--- src/rtl/clock_display_scan_if.sv ---
// Time-digit inputs and 7-segment display outputs of the scan block.
// master = digit source / board side, slave = clock_display_scan.
interface clock_display_scan_if;
   logic       enb;
   logic [2:0] h1;
   logic [3:0] h0;
   logic [2:0] m1;
   logic [3:0] m0;
   logic [6:0] seg;
   logic [3:0] dig_sel;
   logic       colon;
   logic       frame_tc;
   logic       err;

   modport master (
      output enb, h1, h0, m1, m0,
      input  seg, dig_sel, colon, frame_tc, err
   );

   modport slave (
      input  enb, h1, h0, m1, m0,
      output seg, dig_sel, colon, frame_tc, err
   );
endinterface

--- src/rtl/clock_display_scan.sv ---
// Multiplexed 4-digit 7-segment scan of h1h0:m1m0 with per-frame snapshot.
// Optional DISP_COLON_BLINK_EN: colon blinks every BLINK_FRAMES frames.
module clock_display_scan #(
   parameter int SCAN_DIV     = 4,
   parameter int BLINK_FRAMES = 8
) (
   input logic                  clk,
   input logic                  clr_,
   clock_display_scan_if.slave  bus
);
   localparam int PW = (SCAN_DIV > 1) ? $clog2(SCAN_DIV) : 1;
   localparam logic [PW-1:0] PMAX = PW'(SCAN_DIV - 1);

   if (SCAN_DIV < 1 || BLINK_FRAMES < 1) begin : g_bad_cfg
   end

   logic [PW-1:0] presc_q, presc_d;
   logic [1:0]    idx_q, idx_d;
   logic          load_q, load_d;
   logic [2:0]    h1_q, h1_d, m1_q, m1_d;
   logic [3:0]    h0_q, h0_d, m0_q, m0_d;
   logic          err_q, err_d;
   logic [6:0]    seg_q, seg_d;
   logic [3:0]    dig_q, dig_d;
   logic          ftc_q, ftc_d;
   logic          colon_q, colon_d;

   logic          tick, cap, in_bad, blank;
   logic [3:0]    cur, lim;

   function automatic logic [6:0] dec(input logic [3:0] d);
      case (d)
         4'd0:    dec = 7'h3F;
         4'd1:    dec = 7'h06;
         4'd2:    dec = 7'h5B;
         4'd3:    dec = 7'h4F;
         4'd4:    dec = 7'h66;
         4'd5:    dec = 7'h6D;
         4'd6:    dec = 7'h7D;
         4'd7:    dec = 7'h07;
         4'd8:    dec = 7'h7F;
         4'd9:    dec = 7'h6F;
         default: dec = 7'h00;
      endcase
   endfunction

   assign tick   = bus.enb & (presc_q == PMAX);
   assign cap    = bus.enb & (load_q | (tick & (idx_q == 2'd3)));
   assign in_bad = (bus.m0 > 4'd9) | (bus.m1 > 3'd5) |
                   (bus.h0 > 4'd9) | (bus.h1 > 3'd2);

   always_comb begin
      cur   = m0_q;
      lim   = 4'd9;
      blank = 1'b0;
      unique case (idx_q)
         2'd0: begin
            cur = m0_q;
            lim = 4'd9;
         end
         2'd1: begin
            cur = {1'b0, m1_q};
            lim = 4'd5;
         end
         2'd2: begin
            cur = h0_q;
            lim = 4'd9;
         end
         2'd3: begin
            cur   = {1'b0, h1_q};
            lim   = 4'd2;
            blank = (h1_q == 3'd0);
         end
      endcase
   end

   always_comb begin
      presc_d = presc_q;
      idx_d   = idx_q;
      load_d  = load_q;
      h1_d    = h1_q;
      h0_d    = h0_q;
      m1_d    = m1_q;
      m0_d    = m0_q;
      err_d   = err_q;
      seg_d   = seg_q;
      dig_d   = dig_q;
      ftc_d   = tick & (idx_q == 2'd3);
      if (bus.enb) begin
         presc_d = tick ? '0 : presc_q + PW'(1);
         if (tick) idx_d = idx_q + 2'd1;
         load_d = 1'b0;
         // display lags idx by one cycle; snapshot swaps with the 3->0 wrap
         seg_d  = (blank || cur > lim) ? 7'h00 : dec(cur);
         dig_d  = 4'b0001 << idx_q;
      end
      if (cap) begin
         h1_d  = bus.h1;
         h0_d  = bus.h0;
         m1_d  = bus.m1;
         m0_d  = bus.m0;
         err_d = in_bad;
      end
   end

`ifdef DISP_COLON_BLINK_EN
   localparam int FW = (BLINK_FRAMES > 1) ? $clog2(BLINK_FRAMES) : 1;
   localparam logic [FW-1:0] FMAX = FW'(BLINK_FRAMES - 1);

   logic [FW-1:0] fc_q, fc_d;

   always_comb begin
      fc_d    = fc_q;
      colon_d = colon_q;
      if (bus.enb && ftc_q) begin
         if (fc_q == FMAX) begin
            fc_d    = '0;
            colon_d = ~colon_q;
         end else begin
            fc_d = fc_q + FW'(1);
         end
      end
   end

   always_ff @(posedge clk or negedge clr_) begin
      if (!clr_) fc_q <= '0;
      else       fc_q <= fc_d;
   end
`else
   assign colon_d = 1'b1;
`endif

   always_ff @(posedge clk or negedge clr_) begin
      if (!clr_) begin
         presc_q <= '0;
         idx_q   <= 2'd0;
         load_q  <= 1'b1;
         h1_q    <= 3'd0;
         h0_q    <= 4'd0;
         m1_q    <= 3'd0;
         m0_q    <= 4'd0;
         err_q   <= 1'b0;
         seg_q   <= 7'h00;
         dig_q   <= 4'b0000;
         ftc_q   <= 1'b0;
         colon_q <= 1'b0;
      end else begin
         presc_q <= presc_d;
         idx_q   <= idx_d;
         load_q  <= load_d;
         h1_q    <= h1_d;
         h0_q    <= h0_d;
         m1_q    <= m1_d;
         m0_q    <= m0_d;
         err_q   <= err_d;
         seg_q   <= seg_d;
         dig_q   <= dig_d;
         ftc_q   <= ftc_d;
         colon_q <= colon_d;
      end
   end

   assign bus.seg      = seg_q;
   assign bus.dig_sel  = dig_q;
   assign bus.colon    = colon_q;
   assign bus.frame_tc = ftc_q & bus.enb;
   assign bus.err      = err_q;
endmodule
--- src/flat_wrapper.sv ---
// flat-port wrapper written by rule: the top's interface ports become plain ports
module clock_display_scan_flat 
#(
   parameter int SCAN_DIV     = 4,
   parameter int BLINK_FRAMES = 8
)
  (clk, clr_, bus_enb, bus_h1, bus_h0, bus_m1, bus_m0, bus_seg, bus_dig_sel, bus_colon, bus_frame_tc, bus_err);
  clock_display_scan_if bus_i ();
  input logic clk;
  input logic clr_;
  input wire logic [$bits(bus_i.enb)-1:0] bus_enb;
  input wire logic [$bits(bus_i.h1)-1:0] bus_h1;
  input wire logic [$bits(bus_i.h0)-1:0] bus_h0;
  input wire logic [$bits(bus_i.m1)-1:0] bus_m1;
  input wire logic [$bits(bus_i.m0)-1:0] bus_m0;
  output wire logic [$bits(bus_i.seg)-1:0] bus_seg;
  output wire logic [$bits(bus_i.dig_sel)-1:0] bus_dig_sel;
  output wire logic [$bits(bus_i.colon)-1:0] bus_colon;
  output wire logic [$bits(bus_i.frame_tc)-1:0] bus_frame_tc;
  output wire logic [$bits(bus_i.err)-1:0] bus_err;
  assign bus_i.enb = bus_enb;
  assign bus_i.h1 = bus_h1;
  assign bus_i.h0 = bus_h0;
  assign bus_i.m1 = bus_m1;
  assign bus_i.m0 = bus_m0;
  assign bus_seg = bus_i.seg;
  assign bus_dig_sel = bus_i.dig_sel;
  assign bus_colon = bus_i.colon;
  assign bus_frame_tc = bus_i.frame_tc;
  assign bus_err = bus_i.err;
  clock_display_scan #(.SCAN_DIV(SCAN_DIV), .BLINK_FRAMES(BLINK_FRAMES)) u_core (.clk(clk), .clr_(clr_), .bus(bus_i));
endmodule
--- config.mk ---
export PLATFORM = ihp-sg13g2
export DESIGN_NAME = clock_display_scan_flat
export DESIGN_NICKNAME = d
export VERILOG_FILES = /design/src/rtl/clock_display_scan_if.sv /design/src/rtl/clock_display_scan.sv /design/src/flat_wrapper.sv
export SDC_FILE = /design/constraint.sdc
export NUM_CORES = 1
export LEC_CHECK = 0
export BUFFER_PORTS_ARGS = -buffer_cell sg13g2_buf_2
export CORE_ASPECT_RATIO = 0.8
export CORE_MARGIN = 17
export CORE_UTILIZATION = 55
export DETAILED_ROUTE_END_ITERATION = 10
export GPL_TIMING_DRIVEN = 0
export PLACE_DENSITY_LB_ADDON = 0.08
export SYNTH_ARGS = -nofsm -noshare
export SYNTH_HDL_FRONTEND = slang
export SYNTH_SLANG_ARGS = --single-unit
--- constraint.sdc ---
create_clock -name clk -period 1.5 [get_ports clk]
set_input_delay 0.225 -clock clk [delete_from_list [all_inputs] [get_ports clk]]
set_output_delay 0.225 -clock clk [all_outputs]
set_load 0.05 [all_outputs]
Yosys cells after proc, flatten, opt, wreduce, memory -nomap -nowiden
Memory sizes are Yosys's and may differ from the RTL's.
Index checks and enable logic that the tools add are counted.
{"block": "word_totals", "register_bits": 33, "romBits": 112, "inputBits": 17, "out_inout_bits": 14, "word_cells": 43, "mem_count": 1}
{"block": "classes", "add_sub_neg": 2, "n_lt_le_gt_ge": 5, "eq_ne": 4, "shift": 1, "muxes": 5, "bitwise": 8, "reduce_logical": 5}
{"name": "(no name shown)", "depth": 16, "width": 7, "rd": 1, "rd_clocked_by_memory_dff": 0, "wr": 0, "line": "clock_display_scan.sv:32", "source": "case (d)"}
{"operator": "case mux 4 bit (4 select lines)", "count": 1}
{"operator": "case mux 4 bit (3 select lines)", "count": 1}
{"operator": "> comparator 4 bit (second input constant)", "count": 2}
{"operator": "two-way mux 7 bit", "count": 1}
{"operator": "equality test 2 bit (second input constant)", "count": 3}
{"operator": "adder 2 x 1 -> 2 bit (second input constant)", "count": 2}
{"operator": "AND 1 bit", "count": 4}
{"operator": "> comparator 4 bit", "count": 1}
{"operator": "OR 1 bit", "count": 4}
{"operator": "<< shifter 1 x 2 -> 4 bit (first input constant)", "count": 1}
{"operator": "> comparator 3 x 2 -> 1 bit (second input constant)", "count": 1}
{"operator": "> comparator 3 bit (second input constant)", "count": 1}
{"operator": "logical NOT 3 bit", "count": 1}
{"operator": "equality test 2 x 1 -> 1 bit (second input constant)", "count": 1}
{"operator": "logical NOT 2 bit", "count": 1}
{"operator": "two-way mux 2 bit", "count": 1}
{"operator": "AND reduction 2 bit", "count": 1}
{"operator": "OR reduction 2 bit", "count": 1}
{"operator": "logical OR 1 bit", "count": 1}
{"operator": "two-way mux 1 bit", "count": 1}

Longest topological paths before layout
{"block": "depth", "ltp_word": 6, "mapped_depth": 8, "mapped_depth_nobuf": 5}

Least setup slack after synthesis
No wires, ideal clock.
{"block": "synth_timing", "kind": "reg2reg", "start": "register u_core.idx_q[1]", "end": "register u_core.seg_q[5] (netlist: u_core.bus.seg[5])", "setup_ps": 127, "arrival_time_ps": 951, "required_time_ps": 1373, "path_slack_ps": 421, "stages_incl_launch_ff": 8, "n_path_buf": 2, "synth_period_minus_slack_ps": 1079, "path_cell_list": "dfrbpq_1 > buf_8 > mux2_1 > and2_1 > buf_4 > a221oi_1 > nand4_1 > o21ai_1"}
{"block": "synth_between", "elab_chain_cells": 6, "elab_cells_between_ends": 12, "cone_classes": "1 x order compare; 3 x eq/ne; 4 x mux; 3 x reduce/logical; 1 x memory"}
{"item": "start: declaration", "line": "clock_display_scan.sv:18", "source": "logic [1:0] idx_q, idx_d;"}
{"item": "start signal: assignment", "line": "clock_display_scan.sv:149", "source": "idx_q <= idx_d;"}
{"item": "equality test 2 bit or logical NOT 2 bit (tied branches)", "line": "clock_display_scan.sv:56", "source": "unique case (idx_q)"}
{"item": "OR reduction 2 bit (no source line)"}
{"item": "case mux 4 bit (3 select lines)", "line": "clock_display_scan.sv:56"}
{"item": "> comparator 4 bit", "line": "clock_display_scan.sv:94", "source": "seg_d = (blank || cur > lim) ? 7'h00 : dec(cur);"}
{"item": "logical OR 1 bit", "line": "clock_display_scan.sv:94"}
{"item": "two-way mux 7 bit *", "line": "clock_display_scan.sv:94"}
{"item": "end signal: assignment", "line": "clock_display_scan.sv:156", "source": "seg_q <= seg_d;"}
{"item": "end: declaration", "line": "clock_display_scan.sv:23", "source": "logic [6:0] seg_q, seg_d;"}
Every way passes the cells marked *; elsewhere a longest branch is shown, timed or not.
A chain may end at the register's enable or synchronous reset.

Worst setup path after layout
Same ends and word-level chain as after synthesis.

==> reports/metrics.csv <==
stage,metric,value,unit
run_status,status,finished clean,
worst_setup_path,FF-to-FF Start,u_core.idx_q[1]$_DFFE_PN0P_,
sta,Slew HR,87.60,%
synth,ys flop type,dfrbpq_1,
worst_setup_path,Crit Path Class,reg -> reg,
power_and_ir_drop,Design Power,0.003887,W
clock_network,clk sink count,33,
synth,"count leader, synth",dfrbpq_1,
worst_setup_path,CP Launch Type,register,
sta,setup TNS,0,ps
final_layout,Fill cells,216,
clock_network,"Reg clk slew, reported paths",40,ps
min_path,hold path cells,2,
synth,Syn. warnings,1,
power_and_ir_drop,LEAKAGE,117.3,nW
synth,"Cell Area, Synth",2887,um^2
route,final wirelength,4.874,mm
min_path,hold endpoint,u_core.m0_q[0]$_DFFE_PN0P_,
clock_network,root buf cell,buf_4,
route,vias per cell,6.016,
synth,Post-synth top cells,"dfrbpq_1, mux2_1, o21ai_1",
clock_network,CTS tree,done,
worst_setup_path,CP arrival,1490,ps
clock_network,Num CTS Buffers,9,
power_and_ir_drop,VDD IR max,9497,uV
placed_design,pre-CTS setup slack,-106.8,ps
global_route,total grt overflow,0,
route,vias,1143,
clock_network,H-Tree Depth,3,
min_path,hold crit path type,in -> reg,
worst_setup_path,WP data required,1580,ps
global_route,largest net degree at the start of global routing,9,
sta,Tmin final,1402,ps
route,Metal2 WL,2.560,mm
sta,max-fanout violation count,0,
final_layout,area growth from synthesis to layout,18.48,%
placed_design,RD Place Congestion,0.4891,
run,# Max-Cap Violations,0,
synth,register area share after synthesis,56.00,%
placed_design,post-DP HPWL,3.792,mm
route,first-pass iteration count of the detailed router,4,
final_layout,diode count,0,
worst_setup_path,reg2reg path depth,10,
floorplanning,IO Pins,31,
final_layout,NumNets Final,202,
route,DRC violations left,0,
synth,synth top area cells,"dfrbpq_1, mux2_1, o21ai_1",
sta,Worst-Margin Slew,310.9,ps
floorplanning,tap cells,0,
sta,Max Freq,713.1,MHz
sta,Clock Skew,5.804,ps
route,WL Metal3,2.232,mm
synth,top cell type's share of synthesized area,56.00,%
sta,RSZ-0062 raised after global routing,no,
global_route,first-pass GRT wire length,7.682,mm
synth,Yosys top cell by area,dfrbpq_1,
sta,Final Cycle Share,93.49,%
clock_network,clk buf depth,2,
synth,Cell variety after synth,29,
floorplanning,die area,11360,um^2
sta,worst hold slack,194.4,ps
synth,Syn Nets,151,
power_and_ir_drop,Power Dens Cells,1137,nW/um^2
global_route,vias in the first global route,1228,
clock_network,Post-CTS Setup Repair Bufs,0,
worst_setup_path,R2R Path End,u_core.bus.seg[5]$_DFFE_PN0P_,
floorplanning,Initial Util,59.19,%
global_route,GR Util All Layers,6.510,%
floorplanning,num rows,16,
synth,syn avg cell area,21.54,um^2
clock_network,Worst-Skew Late Latency,220,ps
sta,"Hold Violations, Final",0,
worst_setup_path,r2r setup slk,100,ps
global_route,antenna violations before repair,0,
worst_setup_path,"Max FO, Critical Path",8,
synth,Syn Inst Count,134,
route,wire per inst,25.65,um
worst_setup_path,endpoint class of the critical path,register,
synth,Yosys reg bits,33,
route,Post-DRT Antenna Nets,0,
sta,# setup viols final,0,
floorplanning,Die Y,98.80,um
floorplanning,Die Wd,115,um
route,iteration-0 DRC count of the detailed router,107,
final_layout,share of cells above drive strength 1,27.89,%
min_path,Worst Min Path Start,bus_m0[0],
sta,final slew viol count,0,
sta,PnR worst setup slack,97.60,ps
route,Metal4 routed WL,78,um
final_layout,final core utilization,70.13,%
placed_design,I/O Buffers,30,
floorplanning,core area,4877,um^2
[per-layer routing]
metal / track usage [%] / share of wire (%)
Metal2: 15.91 / 53
Metal3: 10.72 / 46
Metal4: 0 / 1.6
Metal5: 0 / 0.041
[where the power goes]
part           total (W)  internal, W  switching [W]
Clock           0.000458     0.000234       0.000225
Combinational    0.00154     0.000746       0.000792
Sequential       0.00189      0.00173       0.000162
[through the flow]
step | std cells | area, um^2
after floorplan | 134 | 2887
after global routing | 190 | 3420
after global placement | 164 | 3159
after detailed placement | 174 | 3231
after CTS | 190 | 3404
final | 190 | 3420
[cells by family (layout without fill, tap and decap cells)]
| group | after synthesis | count (layout) | share of synthesized area (%) |
|---|---|---|---|
| compound gates | 25 | 25 | 8.861 |
| flops | 33 | 33 | 56.00 |
| other cells | 1 | 1 | 0.2514 |
| buf+inv | 16 | 72 | 7.165 |
| simple gates | 33 | 33 | 10.18 |
| xor+xnor | 7 | 7 | 3.520 |
| mux | 19 | 19 | 14.02 |
[worst max-delay path, stage by stage (launching register included)]
cell,delay (ps)
dfrbpq_1,190
buf_8,80
buf_4,70
buf_2,120
mux4_1,220
buf_4,90
buf_4,110
a21oi_1,50
o21ai_1,110
nand4_1,140
o21ai_1,80
[layout by cell type, fill, tap and decap left out, types with 2 or more instances in the layout]
cell,synthesis,routed
mux2_1,16,16
nor2_1,3,3
o21ai_1,16,16
and2_1,4,4
or2_1,2,2
buf_1,1,8
nand2b_1,5,5
inv_1,6,13
nand3b_1,2,2
buf_8,2,2
buf_2,1,32
a221oi_1,2,2
dfrbpq_1,33,33
mux4_1,3,3
a21o_1,3,3
xor2_1,3,3
xnor2_1,4,4
buf_4,4,15
nand4_1,2,2
nand2_1,8,7
a21oi_1,2,2
nor3_1,5,5
[worst max path at each step]
stage                                start                            end  slack, ps  cells past startpoint
2_1_floorplan  u_core.idx_q[1]$_DFFE_PN0P_  u_core.bus.seg[5]$_DFFE_PN0P_        420                      7
3_3_place_gp                       bus_enb     u_core.m1_q[2]$_DFFE_PN0P_        270                      6
3_5_place_dp   u_core.idx_q[1]$_DFFE_PN0P_     u_core.m0_q[2]$_DFFE_PN0P_       -110                      9
4_1_cts        u_core.idx_q[1]$_DFFE_PN0P_  u_core.bus.seg[5]$_DFFE_PN0P_         20                     10
5_1_grt        u_core.idx_q[1]$_DFFE_PN0P_  u_core.bus.seg[5]$_DFFE_PN0P_          2                     10
6_report       u_core.idx_q[1]$_DFFE_PN0P_  u_core.bus.seg[5]$_DFFE_PN0P_        100                     10
[area by class of cell]
type	count	area [um^2]	share of cell area, %
clock inverter	7	38.10	1.114
multi-input combinational	84	1060	30.98
tie	1	7.258	0.2122
buffer	9	172.4	5.040
inverter	7	39.92	1.167
timing repair buffer	40	355.6	10.40
clock buffer	9	130.6	3.820
sequential	33	1617	47.27
[what timing repair did]
| action | 4_1_cts | 5_1_grt |
|---|---|---|
| cloned | 0 | 0 |
| setup endpoints to repair | 10 | 9 |
| hold buffers | 0 | 0 |
| resized for setup | 2 | 4 |
| pin swaps | 0 | 1 |
[state kept, by name, summed over array words and instances (netlist names)]
register	cells
u_core.presc_q	2
u_core.m1_q	3
u_core.bus.err	1
u_core.bus.seg	7
u_core.m0_q	4
u_core.idx_q	2
u_core.load_q	1
u_core.ftc_q	1
u_core.bus.dig_sel	4
u_core.bus.colon	1
u_core.h0_q	4
u_core.h1_q	3
No activity file was read; power rests on OpenSTA's default activity.
